Note: the PDK is modified. The flow below ran on ASAP7 with modified .lib files, in which the cells' delays, pin capacitances and power were randomly rescaled. The results are therefore not those of the original ASAP7. The other PDK files (.lef, .gds, wire RC) are unchanged.

$ cat src/rtl/cpu24_pkg.sv
// Shared definitions for the 24-bit CPU: instruction geometry, opcodes,
// and the instruction-fetch FSM state type.
package cpu24_pkg;

  localparam int INSTR_W = 24;
  localparam int OPC_W   = 4;
  localparam int OPC_MSB = INSTR_W - 1;

  localparam logic [3:0] OP_RTYPE = 4'b0110;
  localparam logic [3:0] OP_ADDI  = 4'b0001;
  localparam logic [3:0] OP_LW    = 4'b0010;
  localparam logic [3:0] OP_SW    = 4'b0011;
  localparam logic [3:0] OP_BEQ   = 4'b0100;

  typedef enum logic [1:0] {
    ST_FETCH = 2'd0,
    ST_WAIT  = 2'd1,
    ST_DRAIN = 2'd2
  } fetch_state_e;

endpackage

$ cat src/rtl/instr_fetch_unit_if.sv
// Instruction-memory read port: req/ready request handshake plus an rvalid
// response; the fetch unit is the master, the memory is the slave.
interface instr_fetch_unit_if #(
  parameter int ADDR_W  = 16,
  parameter int INSTR_W = 24
) ();

  logic               imem_req;
  logic [ADDR_W-1:0]  imem_addr;
  logic               imem_ready;
  logic               imem_rvalid;
  logic [INSTR_W-1:0] imem_rdata;

  modport master (
    output imem_req,
    output imem_addr,
    input  imem_ready,
    input  imem_rvalid,
    input  imem_rdata
  );

  modport slave (
    input  imem_req,
    input  imem_addr,
    output imem_ready,
    output imem_rvalid,
    output imem_rdata
  );

endinterface

$ cat src/rtl/instr_fetch_unit_skid.sv
// Two-entry output/skid register pair holding {instr, pc} in front of decode.
// The output entry is what decode sees; the skid catches a word while decode stalls.
module fetch_skid_buffer #(
  parameter int ADDR_W  = 16,
  parameter int INSTR_W = 24
) (
  input  logic               clk,
  input  logic               rst_n,
  input  logic               push_i,
  input  logic [INSTR_W-1:0] push_instr_i,
  input  logic [ADDR_W-1:0]  push_pc_i,
  input  logic               pop_i,
  input  logic               flush_i,
  output logic               valid_o,
  output logic               full_o,
  output logic               full_next_o,
  output logic [INSTR_W-1:0] instr_o,
  output logic [ADDR_W-1:0]  pc_o
);

  logic               out_vld_q, out_vld_d;
  logic [INSTR_W-1:0] out_instr_q, out_instr_d;
  logic [ADDR_W-1:0]  out_pc_q, out_pc_d;
  logic               skd_vld_q, skd_vld_d;
  logic [INSTR_W-1:0] skd_instr_q, skd_instr_d;
  logic [ADDR_W-1:0]  skd_pc_q, skd_pc_d;
  logic               consume_s;

  assign consume_s = out_vld_q && pop_i;

  // Next-state for both entries; an emptied output entry is zeroed so decode sees 0.
  always_comb begin
    out_vld_d   = out_vld_q;
    out_instr_d = out_instr_q;
    out_pc_d    = out_pc_q;
    skd_vld_d   = skd_vld_q;
    skd_instr_d = skd_instr_q;
    skd_pc_d    = skd_pc_q;
    if (flush_i) begin
      out_vld_d   = 1'b0;
      out_instr_d = {INSTR_W{1'b0}};
      out_pc_d    = {ADDR_W{1'b0}};
      skd_vld_d   = 1'b0;
    end else if (!out_vld_q || consume_s) begin
      if (skd_vld_q) begin
        out_vld_d   = 1'b1;
        out_instr_d = skd_instr_q;
        out_pc_d    = skd_pc_q;
        skd_vld_d   = push_i;
        if (push_i) begin
          skd_instr_d = push_instr_i;
          skd_pc_d    = push_pc_i;
        end else begin
          skd_instr_d = skd_instr_q;
          skd_pc_d    = skd_pc_q;
        end
      end else if (push_i) begin
        out_vld_d   = 1'b1;
        out_instr_d = push_instr_i;
        out_pc_d    = push_pc_i;
      end else begin
        out_vld_d   = 1'b0;
        out_instr_d = {INSTR_W{1'b0}};
        out_pc_d    = {ADDR_W{1'b0}};
      end
    end else begin
      if (push_i) begin
        skd_vld_d   = 1'b1;
        skd_instr_d = push_instr_i;
        skd_pc_d    = push_pc_i;
      end else begin
        skd_vld_d   = skd_vld_q;
      end
    end
  end

  // Entry registers with synchronous active-low reset.
  always_ff @(posedge clk) begin
    if (!rst_n) begin
      out_vld_q   <= 1'b0;
      out_instr_q <= {INSTR_W{1'b0}};
      out_pc_q    <= {ADDR_W{1'b0}};
      skd_vld_q   <= 1'b0;
      skd_instr_q <= {INSTR_W{1'b0}};
      skd_pc_q    <= {ADDR_W{1'b0}};
    end else begin
      out_vld_q   <= out_vld_d;
      out_instr_q <= out_instr_d;
      out_pc_q    <= out_pc_d;
      skd_vld_q   <= skd_vld_d;
      skd_instr_q <= skd_instr_d;
      skd_pc_q    <= skd_pc_d;
    end
  end

  assign valid_o     = out_vld_q;
  assign full_o      = skd_vld_q;
  assign full_next_o = skd_vld_d;
  assign instr_o     = out_instr_q;
  assign pc_o        = out_pc_q;

endmodule

$ cat src/rtl/instr_fetch_unit_sva.sv
// Protocol checks for the fetch unit: no response without an outstanding
// request, and no request while the skid entry is occupied.
module instr_fetch_unit_sva (
  input logic                    clk,
  input logic                    rst_n,
  input cpu24_pkg::fetch_state_e state_i,
  input logic                    rvalid_i,
  input logic                    req_i,
  input logic                    skid_full_i
);

  a_stray_rvalid: assert property (@(posedge clk) disable iff (!rst_n)
    !(rvalid_i && (state_i == cpu24_pkg::ST_FETCH)))
    else $error("imem_rvalid with no request outstanding");

  a_req_skid_empty: assert property (@(posedge clk) disable iff (!rst_n)
    req_i |-> !skid_full_i)
    else $error("imem_req raised while skid entry occupied");

endmodule

$ cat src/rtl/instr_fetch_unit.sv
// Instruction fetch front end: PC, one-outstanding imem read FSM, branch
// redirect with in-flight flush, and a 2-entry output/skid buffer to decode.
module instr_fetch_unit #(
  parameter int               ADDR_W   = 16,
  parameter int               INSTR_W  = 24,
  parameter logic [ADDR_W-1:0] RESET_PC = {ADDR_W{1'b0}}
) (
  input  logic                Clock,
  input  logic                Reset_n,
  instr_fetch_unit_if.master  imem,
  input  logic                stall,
  input  logic                branch_taken,
  input  logic [ADDR_W-1:0]   branch_target,
  output logic                instr_valid,
  output logic [INSTR_W-1:0]  instr,
  output logic [ADDR_W-1:0]   instr_pc,
  output logic [3:0]          OPCODE
);
  import cpu24_pkg::*;

  fetch_state_e      state_q, state_d;
  fetch_state_e      flush_state_s;
  logic [ADDR_W-1:0] pc_q, pc_d;
  logic              req_q, req_d;
  logic              accept_s;
  logic              outstanding_s;
  logic              push_s;
  logic              skid_full_s;
  logic              skid_full_next_s;

  assign accept_s = req_q && imem.imem_ready;
  assign push_s   = (state_q == ST_WAIT) && imem.imem_rvalid && !branch_taken;

  // Whether a request is still owed a response after this edge; reset and
  // branch both use this to decide if a stale response must be drained.
  always_comb begin
    case (state_q)
      ST_FETCH: outstanding_s = accept_s;
      ST_WAIT:  outstanding_s = !imem.imem_rvalid;
      ST_DRAIN: outstanding_s = !imem.imem_rvalid;
      default:  outstanding_s = 1'b0;
    endcase
    if (outstanding_s) begin
      flush_state_s = ST_DRAIN;
    end else begin
      flush_state_s = ST_FETCH;
    end
  end

  // FSM and PC next-state; branch overrides everything but reset.
  always_comb begin
    state_d = state_q;
    pc_d    = pc_q;
    if (branch_taken) begin
      state_d = flush_state_s;
      pc_d    = branch_target;
    end else begin
      case (state_q)
        ST_FETCH: begin
          if (accept_s) begin
            state_d = ST_WAIT;
            pc_d    = pc_q + {{(ADDR_W-1){1'b0}}, 1'b1};
          end else begin
            state_d = ST_FETCH;
          end
        end
        ST_WAIT, ST_DRAIN: begin
          if (imem.imem_rvalid) begin
            state_d = ST_FETCH;
          end else begin
            state_d = state_q;
          end
        end
        default: state_d = ST_FETCH;
      endcase
    end
    req_d = (state_d == ST_FETCH) && !skid_full_next_s;
  end

  // State, PC and registered request.
  always_ff @(posedge Clock) begin
    if (!Reset_n) begin
      state_q <= flush_state_s;
      pc_q    <= RESET_PC;
      req_q   <= 1'b0;
    end else begin
      state_q <= state_d;
      pc_q    <= pc_d;
      req_q   <= req_d;
    end
  end

  assign imem.imem_req  = req_q;
  assign imem.imem_addr = pc_q;

  // The request PC equals pc_q - 1 once in WAIT, so it is recomputed for the push.
  fetch_skid_buffer #(
    .ADDR_W  (ADDR_W),
    .INSTR_W (INSTR_W)
  ) u_skid (
    .clk          (Clock),
    .rst_n        (Reset_n),
    .push_i       (push_s),
    .push_instr_i (imem.imem_rdata),
    .push_pc_i    (pc_q - {{(ADDR_W-1){1'b0}}, 1'b1}),
    .pop_i        (!stall),
    .flush_i      (branch_taken),
    .valid_o      (instr_valid),
    .full_o       (skid_full_s),
    .full_next_o  (skid_full_next_s),
    .instr_o      (instr),
    .pc_o         (instr_pc)
  );

  assign OPCODE = instr[INSTR_W-1 -: OPC_W];

  instr_fetch_unit_sva u_chk (
    .clk         (Clock),
    .rst_n       (Reset_n),
    .state_i     (state_q),
    .rvalid_i    (imem.imem_rvalid),
    .req_i       (req_q),
    .skid_full_i (skid_full_s)
  );

endmodule

$ cat src/flat_wrapper.sv
// flat-port wrapper written by rule: the top's interface ports become plain ports
module instr_fetch_unit_flat import cpu24_pkg::*;
#(
  parameter int               ADDR_W   = 16,
  parameter int               INSTR_W  = 24,
  parameter logic [ADDR_W-1:0] RESET_PC = {ADDR_W{1'b0}}
)
  (Clock, Reset_n, stall, branch_taken, branch_target, instr_valid, instr, instr_pc, OPCODE, imem_imem_req, imem_imem_addr, imem_imem_ready, imem_imem_rvalid, imem_imem_rdata);
  instr_fetch_unit_if #(.ADDR_W(ADDR_W), .INSTR_W(INSTR_W)) imem_i ();
  input  logic Clock;
  input  logic Reset_n;
  input  logic stall;
  input  logic branch_taken;
  input  logic [ADDR_W-1:0] branch_target;
  output logic instr_valid;
  output logic [INSTR_W-1:0] instr;
  output logic [ADDR_W-1:0] instr_pc;
  output logic [3:0] OPCODE;
  output wire logic [$bits(imem_i.imem_req)-1:0] imem_imem_req;
  output wire logic [$bits(imem_i.imem_addr)-1:0] imem_imem_addr;
  input wire logic [$bits(imem_i.imem_ready)-1:0] imem_imem_ready;
  input wire logic [$bits(imem_i.imem_rvalid)-1:0] imem_imem_rvalid;
  input wire logic [$bits(imem_i.imem_rdata)-1:0] imem_imem_rdata;
  assign imem_imem_req = imem_i.imem_req;
  assign imem_imem_addr = imem_i.imem_addr;
  assign imem_i.imem_ready = imem_imem_ready;
  assign imem_i.imem_rvalid = imem_imem_rvalid;
  assign imem_i.imem_rdata = imem_imem_rdata;
  instr_fetch_unit #(.ADDR_W(ADDR_W), .INSTR_W(INSTR_W), .RESET_PC(RESET_PC)) u_core (.Clock(Clock), .Reset_n(Reset_n), .imem(imem_i), .stall(stall), .branch_taken(branch_taken), .branch_target(branch_target), .instr_valid(instr_valid), .instr(instr), .instr_pc(instr_pc), .OPCODE(OPCODE));
endmodule
$ cat config.mk
export PLATFORM = asap7
export DESIGN_NAME = instr_fetch_unit_flat
export DESIGN_NICKNAME = d
export VERILOG_FILES = /design/src/rtl/cpu24_pkg.sv /design/src/rtl/instr_fetch_unit_if.sv /design/src/rtl/instr_fetch_unit_skid.sv /design/src/rtl/instr_fetch_unit_sva.sv /design/src/rtl/instr_fetch_unit.sv /design/src/flat_wrapper.sv
export SDC_FILE = /design/constraint.sdc
export NUM_CORES = 1
export LEC_CHECK = 0
export BUFFER_PORTS_ARGS = -buffer_cell BUFx3_ASAP7_75t_R
export CORE_MARGIN = 1.5
export CORE_UTILIZATION = 51
export CORNER = WC
export CTS_BUF_LIST = BUFx4_ASAP7_75t_R BUFx8_ASAP7_75t_R
export DETAILED_ROUTE_END_ITERATION = 16
export PLACE_DENSITY_LB_ADDON = 0.05
export SYNTH_ARGS = -nofsm -noshare
export SYNTH_HDL_FRONTEND = slang
export SYNTH_SLANG_ARGS = --single-unit
export WC_NLDM_LIB_FILES = /design/modified/asap7sc7p5t_AO_RVT_SS_nldm_211120.lib /design/modified/asap7sc7p5t_INVBUF_RVT_SS_nldm_220122.lib /design/modified/asap7sc7p5t_OA_RVT_SS_nldm_211120.lib /design/modified/asap7sc7p5t_SIMPLE_RVT_SS_nldm_211120.lib /design/modified/asap7sc7p5t_SEQ_RVT_SS_nldm_220123.lib
$ cat constraint.sdc
# times in ps, capacitances in fF
create_clock -name Clock -period 540 [get_ports Clock]
set_input_delay 54 -clock Clock [delete_from_list [all_inputs] [get_ports Clock]]
set_output_delay 54 -clock Clock [all_outputs]
set_load 3 [all_outputs]
$ cat asap7_excerpts/config.mk
# From asap7/config.mk (excerpt)
# A value set with ?= is a default, which the design's own settings replace.
export DONT_USE_CELLS          = *x1p*_ASAP7* *xp*_ASAP7*
export DONT_USE_CELLS          += SDF* ICG*
export IO_PLACER_H             ?= M4
export IO_PLACER_V             ?= M5
export MIN_ROUTING_LAYER       ?= M2
export MIN_CLK_ROUTING_LAYER   ?= M4
export MAX_ROUTING_LAYER       ?= M7
$ cat asap7_excerpts/tech.lef
# From asap7/lef/asap7_tech_1x_201209.lef (excerpt)
LAYER M2
  TYPE ROUTING ;
  DIRECTION HORIZONTAL ;
  WIDTH 0.018 ;
  PITCH 0.045 0.036 ;
END M2
LAYER M3
  TYPE ROUTING ;
  DIRECTION VERTICAL ;
  PITCH 0.036 ;
  WIDTH 0.018 ;
END M3
LAYER M4
  TYPE ROUTING ;
  DIRECTION HORIZONTAL ;
  PITCH 0.048 ;
  WIDTH 0.024 ;
END M4
LAYER M5
  TYPE ROUTING ;
  DIRECTION VERTICAL ;
  PITCH 0.048 ;
  WIDTH 0.024 ;
END M5
LAYER M6
  TYPE ROUTING ;
  DIRECTION HORIZONTAL ;
  PITCH 0.064 ;
  WIDTH 0.032 ;
END M6
LAYER M7
  TYPE ROUTING ;
  DIRECTION VERTICAL ;
  PITCH 0.064 ;
  WIDTH 0.032 ;
  TYPE ROUTING ;
  DIRECTION VERTICAL ;
END M7
# From asap7/lef/asap7sc7p5t_28_R_1x_220121a.lef (excerpt)
SITE asap7sc7p5t
  CLASS CORE ;
  SIZE 0.054 BY 0.270 ;
END asap7sc7p5t
$ cat asap7_excerpts/setRC.tcl
# From asap7/setRC.tcl (excerpt)
# Resistance in kohm and capacitance in fF, per um of wire. Final timing uses extracted values instead.
set_layer_rc -layer M2 -resistance 4.62311E-02 -capacitance 1.84542E-01
set_layer_rc -layer M3 -resistance 3.63251E-02 -capacitance 1.53955E-01
set_layer_rc -layer M4 -resistance 2.03083E-02 -capacitance 1.89434E-01
set_layer_rc -layer M5 -resistance 1.93005E-02 -capacitance 1.71593E-01
set_layer_rc -layer M6 -resistance 1.18619E-02 -capacitance 1.76146E-01
set_layer_rc -layer M7 -resistance 1.25311E-02 -capacitance 1.47030E-01
set_wire_rc -signal -resistance 3.23151E-02 -capacitance 1.73323E-01
set_wire_rc -clock -resistance 5.13971E-02 -capacitance 1.44549E-01
$ cat asap7_excerpts/modified/cells.lib
/* Modified .lib (not the original ASAP7 values) */
/* Excerpt of the modified library that the flow read. It holds, for a selection of cell families,
   the type with the most total area after synthesis. Some cells of the worst setup path after
   synthesis are included. Delay tables are given for some arcs of that path, cut to the rows and
   columns near its slews and loads. Where several tables fit an arc's edges, the slowest sets its
   delay; tables that set no delay on this path are left out. The other tables are samples, cut to
   their first index points. All files have the units and conditions of the first. Everything else
   is left out. */
/* /design/modified/asap7sc7p5t_AO_RVT_SS_nldm_211120.lib (modified) */
library (asap7sc7p5t_AO_RVT_SS_nldm_211120) {
  delay_model : table_lookup;
  capacitive_load_unit (1,ff);
  leakage_power_unit : "1pW";
  time_unit : "1ps";
  voltage_unit : "1V";
  nom_voltage : 0.63;
  lu_table_template (delay_template_7x7_x1) {
    variable_1 : input_net_transition;
    variable_2 : total_output_net_capacitance;
  }
  cell (AO221x1_ASAP7_75t_R) {
    area : 0.1458;
    leakage_power () {
      value : 1707.92;
    }
    pin (Y) {
      direction : output;
      function : "(A1 * A2) + (B1 * B2) + (C)";
    }
    pin (A1) {
      direction : input;
      capacitance : 0.284151;
    }
    pin (A2) {
      direction : input;
      capacitance : 0.263034;
    }
    pin (B1) {
      direction : input;
      capacitance : 0.314376;
    }
    pin (B2) {
      direction : input;
      capacitance : 0.29319;
    }
    pin (C) {
      direction : input;
      capacitance : 0.291132;
    }
  }
  cell (AO32x1_ASAP7_75t_R) {
    area : 0.11664;
    pin (Y) {
      direction : output;
      function : "(A1 * A2 * A3) + (B1 * B2)";
      timing () {
        related_pin : "B1";
        timing_sense : positive_unate;
        timing_type : combinational;
        when : "(A1 * A2 * !A3 * B2)";
        cell_rise (delay_template_7x7_x1) {
          index_1 ("10, 20, 40");
          index_2 ("0.72, 1.44");
          values ( \
            "34.1216, 40.2952", \
            "37.3373, 43.3914", \
            "43.6734, 49.7197" \
          );
        }
      }
    }
    pin (A1) {
      direction : input;
      capacitance : 0.303536;
    }
    pin (A2) {
      direction : input;
      capacitance : 0.248855;
    }
    pin (A3) {
      direction : input;
      capacitance : 0.28025;
    }
    pin (B1) {
      direction : input;
      capacitance : 0.270005;
    }
    pin (B2) {
      direction : input;
      capacitance : 0.242511;
    }
  }
}
/* /design/modified/asap7sc7p5t_INVBUF_RVT_SS_nldm_220122.lib (modified) */
library (asap7sc7p5t_INVBUF_RVT_SS_nldm_211120) {
  lu_table_template (delay_template_7x7_x1) {
    variable_1 : input_net_transition;
    variable_2 : total_output_net_capacitance;
  }
  power_lut_template (power_template_7x7_x1) {
    variable_1 : input_transition_time;
    variable_2 : total_output_net_capacitance;
  }
  cell (BUFx2_ASAP7_75t_R) {
    area : 0.0729;
    leakage_power () {
      value : 1093.82;
    }
    pin (Y) {
      direction : output;
      function : "A";
      timing () {
        related_pin : "A";
        timing_sense : positive_unate;
        timing_type : combinational;
        cell_rise (delay_template_7x7_x1) {
          index_1 ("10, 20, 40");
          index_2 ("1.44, 2.88");
          values ( \
            "23.4107, 28.1468", \
            "26.6083, 31.3017", \
            "32.6648, 37.3764" \
          );
        }
        cell_fall (delay_template_7x7_x1) {
          index_1 ("20, 40");
          index_2 ("1.44, 2.88, 5.76");
          values ( \
            "29.333, 33.4702, 40.5014", \
            "35.5904, 39.7345, 46.7377" \
          );
        }
      }
      internal_power () {
        related_pin : "A";
        rise_power (power_template_7x7_x1) {
          index_1 ("5, 10, 20");
          index_2 ("1.44, 2.88");
          values ( \
            "0.176645, 0.184691", \
            "0.174203, 0.181979", \
            "0.16883, 0.175419" \
          );
        }
      }
    }
    pin (A) {
      direction : input;
      capacitance : 0.329225;
    }
  }
  cell (INVx1_ASAP7_75t_R) {
    area : 0.04374;
    leakage_power () {
      value : 777.874;
    }
    pin (Y) {
      direction : output;
      function : "!A";
      timing () {
        related_pin : "A";
        timing_sense : negative_unate;
        timing_type : combinational;
        cell_rise (delay_template_7x7_x1) {
          index_1 ("5, 10, 20");
          index_2 ("0.72, 1.44, 2.88");
          values ( \
            "5.96162, 8.77398, 14.3272", \
            "7.0233, 9.85506, 15.4147", \
            "9.126, 12.0173, 17.5894" \
          );
        }
      }
    }
    pin (A) {
      direction : input;
      capacitance : 0.381986;
    }
  }
}
/* /design/modified/asap7sc7p5t_OA_RVT_SS_nldm_211120.lib (modified) */
library (asap7sc7p5t_OA_RVT_SS_nldm_211120) {
  lu_table_template (delay_template_7x7_x1) {
    variable_1 : input_net_transition;
    variable_2 : total_output_net_capacitance;
  }
  power_lut_template (power_template_7x7_x1) {
    variable_1 : input_transition_time;
    variable_2 : total_output_net_capacitance;
  }
  cell (OA211x2_ASAP7_75t_R) {
    area : 0.11664;
    leakage_power () {
      value : 2379.4;
    }
    pin (Y) {
      direction : output;
      function : "(A1 * B * C) + (A2 * B * C)";
      timing () {
        related_pin : "A1";
        timing_sense : positive_unate;
        timing_type : combinational;
        cell_rise (delay_template_7x7_x1) {
          index_1 ("5, 10, 20");
          index_2 ("1.44, 2.88, 5.76");
          values ( \
            "25.7271, 30.1637, 37.5903", \
            "26.6706, 31.0963, 38.5319", \
            "28.6842, 33.1229, 40.5455" \
          );
        }
      }
      internal_power () {
        related_pin : "C";
        when : "(!A1 * A2 * B)";
        rise_power (power_template_7x7_x1) {
          index_1 ("5, 10");
          index_2 ("1.44, 2.88");
          values ( \
            "0.135552, 0.139104", \
            "0.134914, 0.138477" \
          );
        }
      }
    }
    pin (A1) {
      direction : input;
      capacitance : 0.443468;
    }
    pin (A2) {
      direction : input;
      capacitance : 0.471775;
    }
    pin (B) {
      direction : input;
      capacitance : 0.357643;
    }
    pin (C) {
      direction : input;
      capacitance : 0.367653;
    }
  }
}
/* /design/modified/asap7sc7p5t_SIMPLE_RVT_SS_nldm_211120.lib (modified) */
library (asap7sc7p5t_SIMPLE_RVT_SS_nldm_211120) {
  lu_table_template (delay_template_7x7_x1) {
    variable_1 : input_net_transition;
    variable_2 : total_output_net_capacitance;
  }
  cell (AND2x2_ASAP7_75t_R) {
    area : 0.08748;
    leakage_power () {
      value : 2077.78;
    }
    pin (Y) {
      direction : output;
      function : "(A * B)";
      timing () {
        related_pin : "A";
        timing_sense : positive_unate;
        timing_type : combinational;
        cell_rise (delay_template_7x7_x1) {
          index_1 ("5, 10, 20");
          index_2 ("1.44, 2.88");
          values ( \
            "19.8321, 23.8087", \
            "20.8315, 24.8061", \
            "22.6675, 26.6297" \
          );
        }
      }
    }
    pin (A) {
      direction : input;
      capacitance : 0.362472;
    }
    pin (B) {
      direction : input;
      capacitance : 0.397214;
    }
  }
  cell (NAND2x1_ASAP7_75t_R) {
    area : 0.08748;
    leakage_power () {
      value : 1172.88;
    }
    pin (Y) {
      direction : output;
      function : "(!A) + (!B)";
      timing () {
        related_pin : "B";
        timing_sense : negative_unate;
        timing_type : combinational;
        cell_rise (delay_template_7x7_x1) {
          index_1 ("20, 40, 80");
          index_2 ("0.72, 1.44, 2.88");
          values ( \
            "19.4783, 24.7749, 35.3723", \
            "25.6471, 32.6203, 43.537", \
            "34.1581, 43.6365, 58.4143" \
          );
        }
      }
    }
    pin (A) {
      direction : input;
      capacitance : 0.786164;
    }
    pin (B) {
      direction : input;
      capacitance : 0.785777;
    }
  }
  cell (NOR2x1_ASAP7_75t_R) {
    area : 0.08748;
    leakage_power () {
      value : 1311.95;
    }
    pin (Y) {
      direction : output;
      function : "(!A * !B)";
      timing () {
        related_pin : "A";
        timing_sense : negative_unate;
        timing_type : combinational;
        cell_rise (delay_template_7x7_x1) {
          index_1 ("5, 10");
          index_2 ("0.72, 1.44, 2.88");
          values ( \
            "11.1558, 14.8758, 22.2348", \
            "12.4614, 16.2091, 23.5983" \
          );
        }
      }
    }
    pin (A) {
      direction : input;
      capacitance : 0.639339;
    }
    pin (B) {
      direction : input;
      capacitance : 0.649845;
    }
  }
  cell (OR2x2_ASAP7_75t_R) {
    area : 0.08748;
    leakage_power () {
      value : 2062.35;
    }
    pin (Y) {
      direction : output;
      function : "(A) + (B)";
    }
    pin (A) {
      direction : input;
      capacitance : 0.449382;
    }
    pin (B) {
      direction : input;
      capacitance : 0.46248;
    }
  }
  cell (OR3x1_ASAP7_75t_R) {
    area : 0.08748;
    pin (Y) {
      direction : output;
      function : "(A) + (B) + (C)";
      timing () {
        related_pin : "C";
        timing_sense : positive_unate;
        timing_type : combinational;
        cell_fall (delay_template_7x7_x1) {
          index_1 ("20, 40");
          index_2 ("0.72, 1.44");
          values ( \
            "45.364, 50.7746", \
            "48.9623, 54.3664" \
          );
        }
      }
    }
    pin (A) {
      direction : input;
      capacitance : 0.52172;
    }
    pin (B) {
      direction : input;
      capacitance : 0.485358;
    }
    pin (C) {
      direction : input;
      capacitance : 0.485853;
    }
  }
  cell (OR5x1_ASAP7_75t_R) {
    area : 0.11664;
    pin (Y) {
      direction : output;
      function : "(A) + (B) + (C) + (D) + (E)";
      timing () {
        related_pin : "E";
        timing_sense : positive_unate;
        timing_type : combinational;
        cell_fall (delay_template_7x7_x1) {
          index_1 ("5, 10, 20");
          index_2 ("0.72, 1.44, 2.88, 5.76");
          values ( \
            "69.2264, 76.1755, 87.1459, 104.814", \
            "70.366, 77.318, 88.293, 105.978", \
            "72.2391, 79.1788, 90.1315, 107.841" \
          );
        }
      }
    }
    pin (A) {
      direction : input;
      capacitance : 0.458905;
    }
    pin (B) {
      direction : input;
      capacitance : 0.413002;
    }
    pin (C) {
      direction : input;
      capacitance : 0.411534;
    }
    pin (D) {
      direction : input;
      capacitance : 0.41275;
    }
    pin (E) {
      direction : input;
      capacitance : 0.448086;
    }
  }
  cell (XNOR2x2_ASAP7_75t_R) {
    area : 0.16038;
    leakage_power () {
      value : 3181.56;
    }
    pin (Y) {
      direction : output;
      function : "(A * B) + (!A * !B)";
      timing () {
        related_pin : "A";
        timing_sense : positive_unate;
        timing_type : combinational;
        when : "B";
        cell_rise (delay_template_7x7_x1) {
          index_1 ("5, 10");
          index_2 ("1.44, 2.88");
          values ( \
            "21.9136, 25.9578", \
            "22.823, 26.8686" \
          );
        }
      }
    }
    pin (A) {
      direction : input;
      capacitance : 0.712731;
    }
    pin (B) {
      direction : input;
      capacitance : 0.678445;
    }
  }
}
/* /design/modified/asap7sc7p5t_SEQ_RVT_SS_nldm_220123.lib (modified) */
library (asap7sc7p5t_SEQ_RVT_SS_nldm_220123) {
  lu_table_template (delay_template_7x7) {
    variable_1 : input_net_transition;
    variable_2 : total_output_net_capacitance;
  }
  power_lut_template (passive_power_template_7x1) {
    variable_1 : input_transition_time;
  }
  cell (DFFHQNx1_ASAP7_75t_R) {
    area : 0.2916;
    leakage_power () {
      value : 2676;
    }
    pin (QN) {
      direction : output;
      function : "IQN";
      timing () {
        related_pin : "CLK";
        timing_sense : non_unate;
        timing_type : rising_edge;
        cell_fall (delay_template_7x7) {
          index_1 ("5, 10, 20");
          index_2 ("0.72, 1.44, 2.88");
          values ( \
            "64.8067, 72.6164, 84.9096", \
            "66.5108, 74.3165, 86.622", \
            "69.9125, 77.7182, 90.0148" \
          );
        }
      }
    }
    pin (CLK) {
      direction : input;
      capacitance : 0.442172;
      internal_power () {
        when : "(!D * !QN)";
        fall_power (passive_power_template_7x1) {
          index_1 ("5, 10");
          values ( \
            "0.487406, 0.485135" \
          );
        }
      }
    }
    pin (D) {
      direction : input;
      capacitance : 0.519479;
    }
    ff (IQN,IQNN) {
      clocked_on : "CLK";
      next_state : "!D";
    }
  }
}
The following results are with the modified .lib, not the original.
After elaboration in Yosys (flattened, before gate mapping)
Index checks and enable logic that the tools add are counted.
{"block": "word_totals", "word_cells": 61, "output_inout_bits": 62, "inputBits": 46, "regBits": 101}
{"block": "classes", "n_mux": 26, "eq_ne": 3, "n_addsub": 2, "reduce_logical": 19, "bitwise": 2}
{"op": "$mux 16", "count": 8}
{"op": "$mux 24", "count": 5}
{"op": "$add 16x1->16 const B", "count": 1}
{"op": "$sub 16x1->16 const B", "count": 1}
{"op": "$mux 2", "count": 4}
{"op": "$mux 1", "count": 7}
{"op": "$logic_and 1x1->1", "count": 5}
{"op": "$logic_not 1->1", "count": 5}
{"op": "$logic_not 2->1", "count": 2}
{"op": "$pmux 2 s2", "count": 1}
{"op": "$reduce_and 2->1", "count": 2}
{"op": "$reduce_bool 2->1", "count": 2}
{"op": "$reduce_or 2->1", "count": 2}
{"op": "$eq 2x1->1 const B", "count": 1}
{"op": "$eq 2x2->1 const B", "count": 1}
{"op": "$ne 2x2->1 const B", "count": 1}
{"op": "$not 1->1", "count": 2}
{"op": "$pmux 1 s2", "count": 1}
{"op": "$logic_or 1x1->1", "count": 1}

Logic depth before layout (Yosys ltp)
{"block": "depth", "depth_word": 8, "ltp_mapped": 8, "mapped_depth_nobuf": 5}

Hierarchy
From an unflattened synthesis, not the netlist that was laid out.
{"block": "hier_totals", "cells_unflattened": 794, "hier_area_um2": 95.295}
{"mod": "fetch_skid_buffer", "area_each_um2": 70.436, "seq_area_each_um2": 23.911, "instances": 1, "cells_each": 575}
{"mod": "instr_fetch_unit", "area_each_um2": 24.859, "seq_area_each_um2": 5.540, "instances": 1, "cells_each": 219}

Least setup slack after synthesis
No wires, ideal clock.
{"block": "synth_path", "kind": "reg-to-reg", "startpoint": "register u_core.pc_q[4] (netlist: u_core.imem.imem_addr[4])", "endpoint": "register u_core.pc_q[10] (netlist: u_core.imem.imem_addr[10])", "arrival_time_ps": 358.8, "path_slack_ps": 155.6, "n_path_buf": 2, "required_ps": 514.4, "synth_period_minus_slack_ps": 384.4, "stages_incl_launch_ff": 8, "setup_time_ps": 25.6, "cell_sequence": "DFFHQNx1 > BUFx2 > OR4x1 > OR5x1 > OR3x1 > NAND2x1 > AO32x1 > BUFx2"}
{"block": "synth_via", "elab_chain_len": 4}
{"item": "start, declared", "line": "instr_fetch_unit.sv:23", "rtl": "logic [ADDR_W-1:0] pc_q, pc_d;"}
{"item": "start signal, assigned", "line": "instr_fetch_unit.sv:88", "rtl": "pc_q <= pc_d;"}
{"item": "$add 16x1->16", "line": "instr_fetch_unit.sv:62", "rtl": "pc_d = pc_q + {{(ADDR_W-1){1'b0}}, 1'b1};"}
{"item": "$mux 16", "line": "instr_fetch_unit.sv:60", "rtl": "if (accept_s) begin"}
{"item": "$mux 16", "line": "instr_fetch_unit.sv:58", "rtl": "case (state_q)"}
{"item": "$mux 16", "line": "instr_fetch_unit.sv:54", "rtl": "if (branch_taken) begin"}
Every way passes these cells. The select of a mux whose other input is x is not followed.
A chain may end at the register's enable or synchronous reset.

Worst setup path in the final report
{"block": "layout_path", "startpoint": "register u_core.pc_q[0] (netlist: u_core.imem.imem_addr[0])", "endpoint": "register u_core.pc_q[13] (netlist: u_core.imem.imem_addr[13])"}
Same word-level chain as after synthesis.

Use of the excerpt's cells after synthesis
{"cell": "DFFHQNx1", "count": 101, "total_area_um2": 29.452}
{"cell": "BUFx2", "count": 137, "total_area_um2": 9.987}
{"cell": "OA211x2", "count": 73, "total_area_um2": 8.515}
{"cell": "AO221x1", "count": 39, "total_area_um2": 5.686}
{"cell": "INVx1", "count": 106, "total_area_um2": 4.636}
{"cell": "XNOR2x2", "count": 22, "total_area_um2": 3.528}
{"cell": "OR2x2", "count": 25, "total_area_um2": 2.187}
{"cell": "AND2x2", "count": 21, "total_area_um2": 1.837}
{"cell": "NAND2x1", "count": 20, "total_area_um2": 1.750}
{"cell": "OR3x1", "count": 13, "total_area_um2": 1.137}
{"cell": "AO32x1", "count": 3, "total_area_um2": 0.350}
{"cell": "NOR2x1", "count": 4, "total_area_um2": 0.350}
{"cell": "OR5x1", "count": 3, "total_area_um2": 0.350}
{"cell": "types not in the excerpt (15)", "count": 79, "total_area_um2": 8.369}
{"cell": "total", "count": 646, "total_area_um2": 78.134}

Slew, load and delay along the worst setup path after synthesis
No wires, ideal clock.
{"block": "synth_launch", "kind": "reg-to-reg", "launch_clock_arrival_ps": 0.0}
{"cell": "DFFHQNx1", "arc": "CLK to QN", "edges": "rise to fall", "input_slew_ps": 0.0, "load_fF": 0.33, "arc_delay_ps": 58.9, "t_out_ps": 58.9}
{"cell": "BUFx2", "arc": "A to Y", "edges": "fall to fall", "input_slew_ps": 23.9, "load_fF": 5.29, "arc_delay_ps": 40.6, "t_out_ps": 99.4}
{"cell": "OR4x1", "arc": "A to Y", "edges": "fall to fall", "input_slew_ps": 29.7, "load_fF": 0.45, "arc_delay_ps": 51.3, "t_out_ps": 150.7}
{"cell": "OR5x1", "arc": "E to Y", "edges": "fall to fall", "input_slew_ps": 19.1, "load_fF": 1.95, "arc_delay_ps": 82.9, "t_out_ps": 233.6}
{"cell": "OR3x1", "arc": "C to Y", "edges": "fall to fall", "input_slew_ps": 38.7, "load_fF": 1.19, "arc_delay_ps": 52.3, "t_out_ps": 285.9}
{"cell": "NAND2x1", "arc": "B to Y", "edges": "fall to rise", "input_slew_ps": 23.2, "load_fF": 0.27, "arc_delay_ps": 17.0, "t_out_ps": 302.9}
{"cell": "AO32x1", "arc": "B1 to Y", "edges": "rise to rise", "input_slew_ps": 18.4, "load_fF": 0.33, "arc_delay_ps": 33.5, "t_out_ps": 336.4}
{"cell": "BUFx2", "arc": "A to Y", "edges": "rise to rise", "input_slew_ps": 16.2, "load_fF": 0.52, "arc_delay_ps": 22.4, "t_out_ps": 358.8}
{"block": "synth_capture", "arrival_time_ps": 358.8, "required_ps": 514.4, "path_slack_ps": 155.6}

The following results are with the modified .lib, not the original.
==> impl_table.tex <==
\begin{tabular}{lr}
\hline
Metric & Value \\
\hline
\multicolumn{2}{l}{\textbf{Detailed routing}} \\
\quad Vias per Instance & $\sim$7 \\
\quad Number of search-and-repair iterations in the first detailed-routing pass & 4 \\
\quad M3 Wirelength & between 600 and 700 microns \\
\quad Via total after detailed routing & 5278 \\
\quad Drt total wl & 1.56 mm \\
\quad Residual antenna-violating net count after detailed routing & 0 \\
\quad DRT M2 WL & 641 microns \\
\quad M4 routed wirelength & 154 microns \\
\quad Number of remaining DRC errors & 0 \\
\quad WL/cell & 2.11 microns \\
\quad DRT iter0 DRCs & $\sim$200 \\
\multicolumn{2}{l}{\textbf{Run}} \\
\quad Max-cap violations & 0 \\
\multicolumn{2}{l}{\textbf{STA}} \\
\quad Time the worst path needs with I/O delays and setup & approximately 420 ps \\
\quad Peak clock frequency supported by timing & 2410 MHz \\
\quad RSZ-0062 raised after global routing & false \\
\quad Final clock skew & 5.91 ps \\
\quad Crit share post-route & 76.9\% \\
\quad Max Transition Viols Final & 0 \\
\quad Count of endpoints failing setup in the final report & 0 \\
\quad Setup TNS & 0 ps \\
\quad Slew Limit Headroom & 28.8\% \\
\quad Hold Worst Slack & around 6.9 ps \\
\quad Worst Tran Pin Value & 228 ps \\
\quad Count of final hold-check violations & 0 \\
\multicolumn{2}{l}{\textbf{Worst setup path}} \\
\quad Worst EP arrival & 495 ps \\
\quad Data required time at the worst endpoint & 619 ps \\
\quad Cell mode on critical path & OR4x1\_ASAP7\_75t\_R \\
\quad Nature of the critical path startpoint & register \\
\quad Kind of cell adding the most delay to the critical path & simple AND/OR/NAND/NOR gates \\
\quad Levels on crit path & 5 \\
\quad Delay of the slowest cell on the worst path & roughly 110 ps \\
\quad Max FO, Critical Path & 10 \\
\quad Worst Setup End Kind & register \\
\quad Bufs and invs on worst path & 0 \\
\quad Sequence of cells on the critical path & OR4x1 > OR4x1 > OR4x1 > XNOR2x1 > OA211x2 \\
\quad Register-to-Register Path Depth & 5 \\
\quad Critical Path Slowest Stage Cell & DFFHQNx1\_ASAP7\_75t\_R \\
\quad Type of the worst setup path & register to register \\
\multicolumn{2}{l}{\textbf{Final layout}} \\
\quad \# nets final & 690 \\
\quad Fraction of layout instances using a drive strength above 1 & between 40\% and 50\% \\
\quad Number of diodes added for antenna fixing & 0 \\
\quad Area growth syn-to-layout & 6.10\% \\
\multicolumn{2}{l}{\textbf{Clock network}} \\
\quad Sink Count & approximately 100 \\
\quad Number of buffers created by CTS & 9 \\
\quad Clk pin slew, worst setup/hold paths & 40 ps \\
\quad H-tree levels & 3 \\
\quad TritonCTS clock tree & done \\
\quad Root Driver & BUFx4\_ASAP7\_75t\_R \\
\quad Post-CTS Setup Inserts & 0 \\
\quad Clock latency of the later-clocked register in the worst-skew pair & 82 ps \\
\quad CTS max path bufs & 2 \\
\multicolumn{2}{l}{\textbf{GRT}} \\
\quad Largest net degree at the start of global routing & 62 \\
\quad Vias in the first global route & around 4800 \\
\quad Global-route wire length before repair & 2.39 mm \\
\quad All-layer global routing usage & 7.94\% \\
\quad Grt total ovfl & 0 \\
\multicolumn{2}{l}{\textbf{Floorplanning}} \\
\quad Initial Utilization & 52.2\% \\
\quad Num ports & 108 \\
\quad DIE WIDTH & $\sim$15 microns \\
\quad Chip height & 15.4 microns \\
\quad Number of rows in the core area & 45 \\
\quad Placeable Area & 150 sq um \\
\quad Total Die Area & between 200 and 250 sq um \\
\multicolumn{2}{l}{\textbf{Power and ir drop}} \\
\quad Largest vdd supply drop & 1.31 mV \\
\quad Leakage power & 1030 nW \\
\quad Power per standard cell area & 4050 mW/mm\^{}2 \\
\multicolumn{2}{l}{\textbf{Status}} \\
\quad Result of the run & complete, no violations \\
\multicolumn{2}{l}{\textbf{Synthesis}} \\
\quad Post-synthesis sequential area ratio & a little under two fifths \\
\quad Net count after synthesis & roughly 690 \\
\quad Cell count after synthesis & 646 \\
\quad Synthesis warning total & 1 \\
\quad Distinct cell type count after synthesis & 28 \\
\quad Count of state elements after synthesis & 101 \\
\quad Mapped cell area & about 78 sq um \\
\quad Per-instance average area after synthesis & 0.121 sq um \\
\multicolumn{2}{l}{\textbf{Place}} \\
\quad PortBufs & 107 \\
\quad Half-perimeter wire length of the detailed placement result & around 1.0 mm \\
\quad Gpl congestion & roughly 0.53 \\
\multicolumn{2}{l}{\textbf{Worst hold path}} \\
\quad Hold WC Path Type & input pin to register \\
\quad Hold path cells & 3 \\
\hline
\end{tabular}
==> sequential cells by signal, summed over array words and instances, names as in the netlist <==
name and count:
u_core.imem.imem_addr 16, u_core.imem.imem_req 1, u_core.state_q 2, u_core.u_skid.full_o 1
u_core.u_skid.instr_o 24, u_core.u_skid.pc_o 16, u_core.u_skid.skd_instr_q 24, u_core.u_skid.skd_pc_q 16
u_core.u_skid.valid_o 1
==> metrics by stage <==
step	util, %	setup slack, ps	cells	power, mW	cell area [sq um]
after global placement	53.6	132	706	0.247	80.2
final	55.4	125	738	0.335	82.9
after global routing	55.4	110	738	0.343	82.9
after floorplan	-	156	646	0.237	78.1
after CTS	55.3	122	736	0.336	82.8
after detailed placement	53.6	126	706	0.247	80.2
==> worst paths after layout <==
| check | start | to | slack (ps) |
|---|---|---|---|
| max | u_core.imem.imem_addr[0] | u_core.imem.imem_addr[13] | 125 |
| min | branch_target[9] | u_core.imem.imem_addr[9] | 7 |
| max reg2reg | u_core.imem.imem_addr[0] | u_core.imem.imem_addr[13] | 125 |
| min reg2reg | u_core.u_skid.pc_o[15] | u_core.u_skid.pc_o[15] | 81 |
==> logic make-up (layout without fill, tap and decap cells) <==
logic type	Yosys count	in the layout	synth area share (%)
DFF	101	101	37.7
AOI/OAI and AO/OA	148	148	23.1
buffers and inverters	249	251	19.7
xor gates and xnor gates	24	24	4.96
and+or+nand+nor	124	124	14.6
==> worst reg2reg max path: cells and delay by family (launching register included) <==
kind,cells,stage delay (ps)
xor+xnor,1,23
flops,1,115
compound gates,1,32
simple gates,3,244
==> synth_stat cells (all sizes together) <==
master	count	area, sq um
AND2	21	1.84
AND3	17	1.49
AND4	7	0.714
AND5	6	0.700
AO21	13	1.14
AO22	1	0.131
AO221	39	5.69
AO32	3	0.350
AOI21	5	0.583
AOI221	1	0.204
BUF	143	10.7
DFFHQN	101	29.5
INV	106	4.64
NAND2	20	1.75
NOR2	4	0.350
NOR3	1	0.160
OA21	8	0.816
OA211	73	8.51
OAI21	4	0.467
OAI22	1	0.146
OR2	25	2.19
OR3	13	1.14
OR4	7	0.714
OR5	3	0.350
XNOR2	24	3.88
==> where the power goes <==
group	total, mW	internal (mW)	leakage (nW)	switching (mW)
logic	0.0466	0.0297	795	0.0161
registers	0.195	0.190	219	0.00411
clock network	0.0942	0.0380	17.2	0.0562
==> timing repair <==
action,in CTS,in global routing
setup endpoints to repair,0,0
hold buffers,15,2
gates resized for setup,0,0
hold endpoints to repair,15,2
==> layer usage <==
| layer | share of wire [%] | up-vias | global-route usage, % |
|---|---|---|---|
| M7 | 0 | - | 0 |
| M1 | - | 2078 | - |
| M3 | 44 | 296 | 14.4 |
| M2 | 41 | 2834 | 18.9 |
| M5 | 4.6 | 0 | 2.96 |
| M6 | 0 | 0 | 0 |
| M4 | 9.9 | 70 | 2.65 |
==> cell usage in the layout, fill, tap and decap left out <==
master                  n
AO32x1_ASAP7_75t_R      3
AND5x1_ASAP7_75t_R      6
OR5x1_ASAP7_75t_R       3
DFFHQNx1_ASAP7_75t_R  101
AOI21x1_ASAP7_75t_R     5
INVx6_ASAP7_75t_R       3
AO22x1_ASAP7_75t_R      1
BUFx3_ASAP7_75t_R     107
NAND2x1_ASAP7_75t_R    20
INVx2_ASAP7_75t_R       1
NOR3x1_ASAP7_75t_R      1
XNOR2x2_ASAP7_75t_R    22
OA21x2_ASAP7_75t_R      8
OR4x1_ASAP7_75t_R       7
AND4x1_ASAP7_75t_R      7
NOR2x1_ASAP7_75t_R      4
AND3x1_ASAP7_75t_R     17
OR2x2_ASAP7_75t_R      25
BUFx4_ASAP7_75t_R       9
BUFx6f_ASAP7_75t_R      6
OAI21x1_ASAP7_75t_R     4
OA211x2_ASAP7_75t_R    73
BUFx2_ASAP7_75t_R      17
OR3x1_ASAP7_75t_R      13
INVx1_ASAP7_75t_R     108
AO221x1_ASAP7_75t_R    39
AND2x2_ASAP7_75t_R     21
AO21x1_ASAP7_75t_R     13
XNOR2x1_ASAP7_75t_R     2
OAI22x1_ASAP7_75t_R     1
AOI221x1_ASAP7_75t_R    1
==> cell type report <==
type	instances	area, sq um
fill	820	66.7
multi-input combinational	296	33.3
sequential	101	29.5
timing repair buffer	130	11.5
inverter	106	4.64
tap	90	2.62
clock buffer	9	0.919
clock inverter	6	0.496
Note: power is estimated with default switching activity, not from simulation.
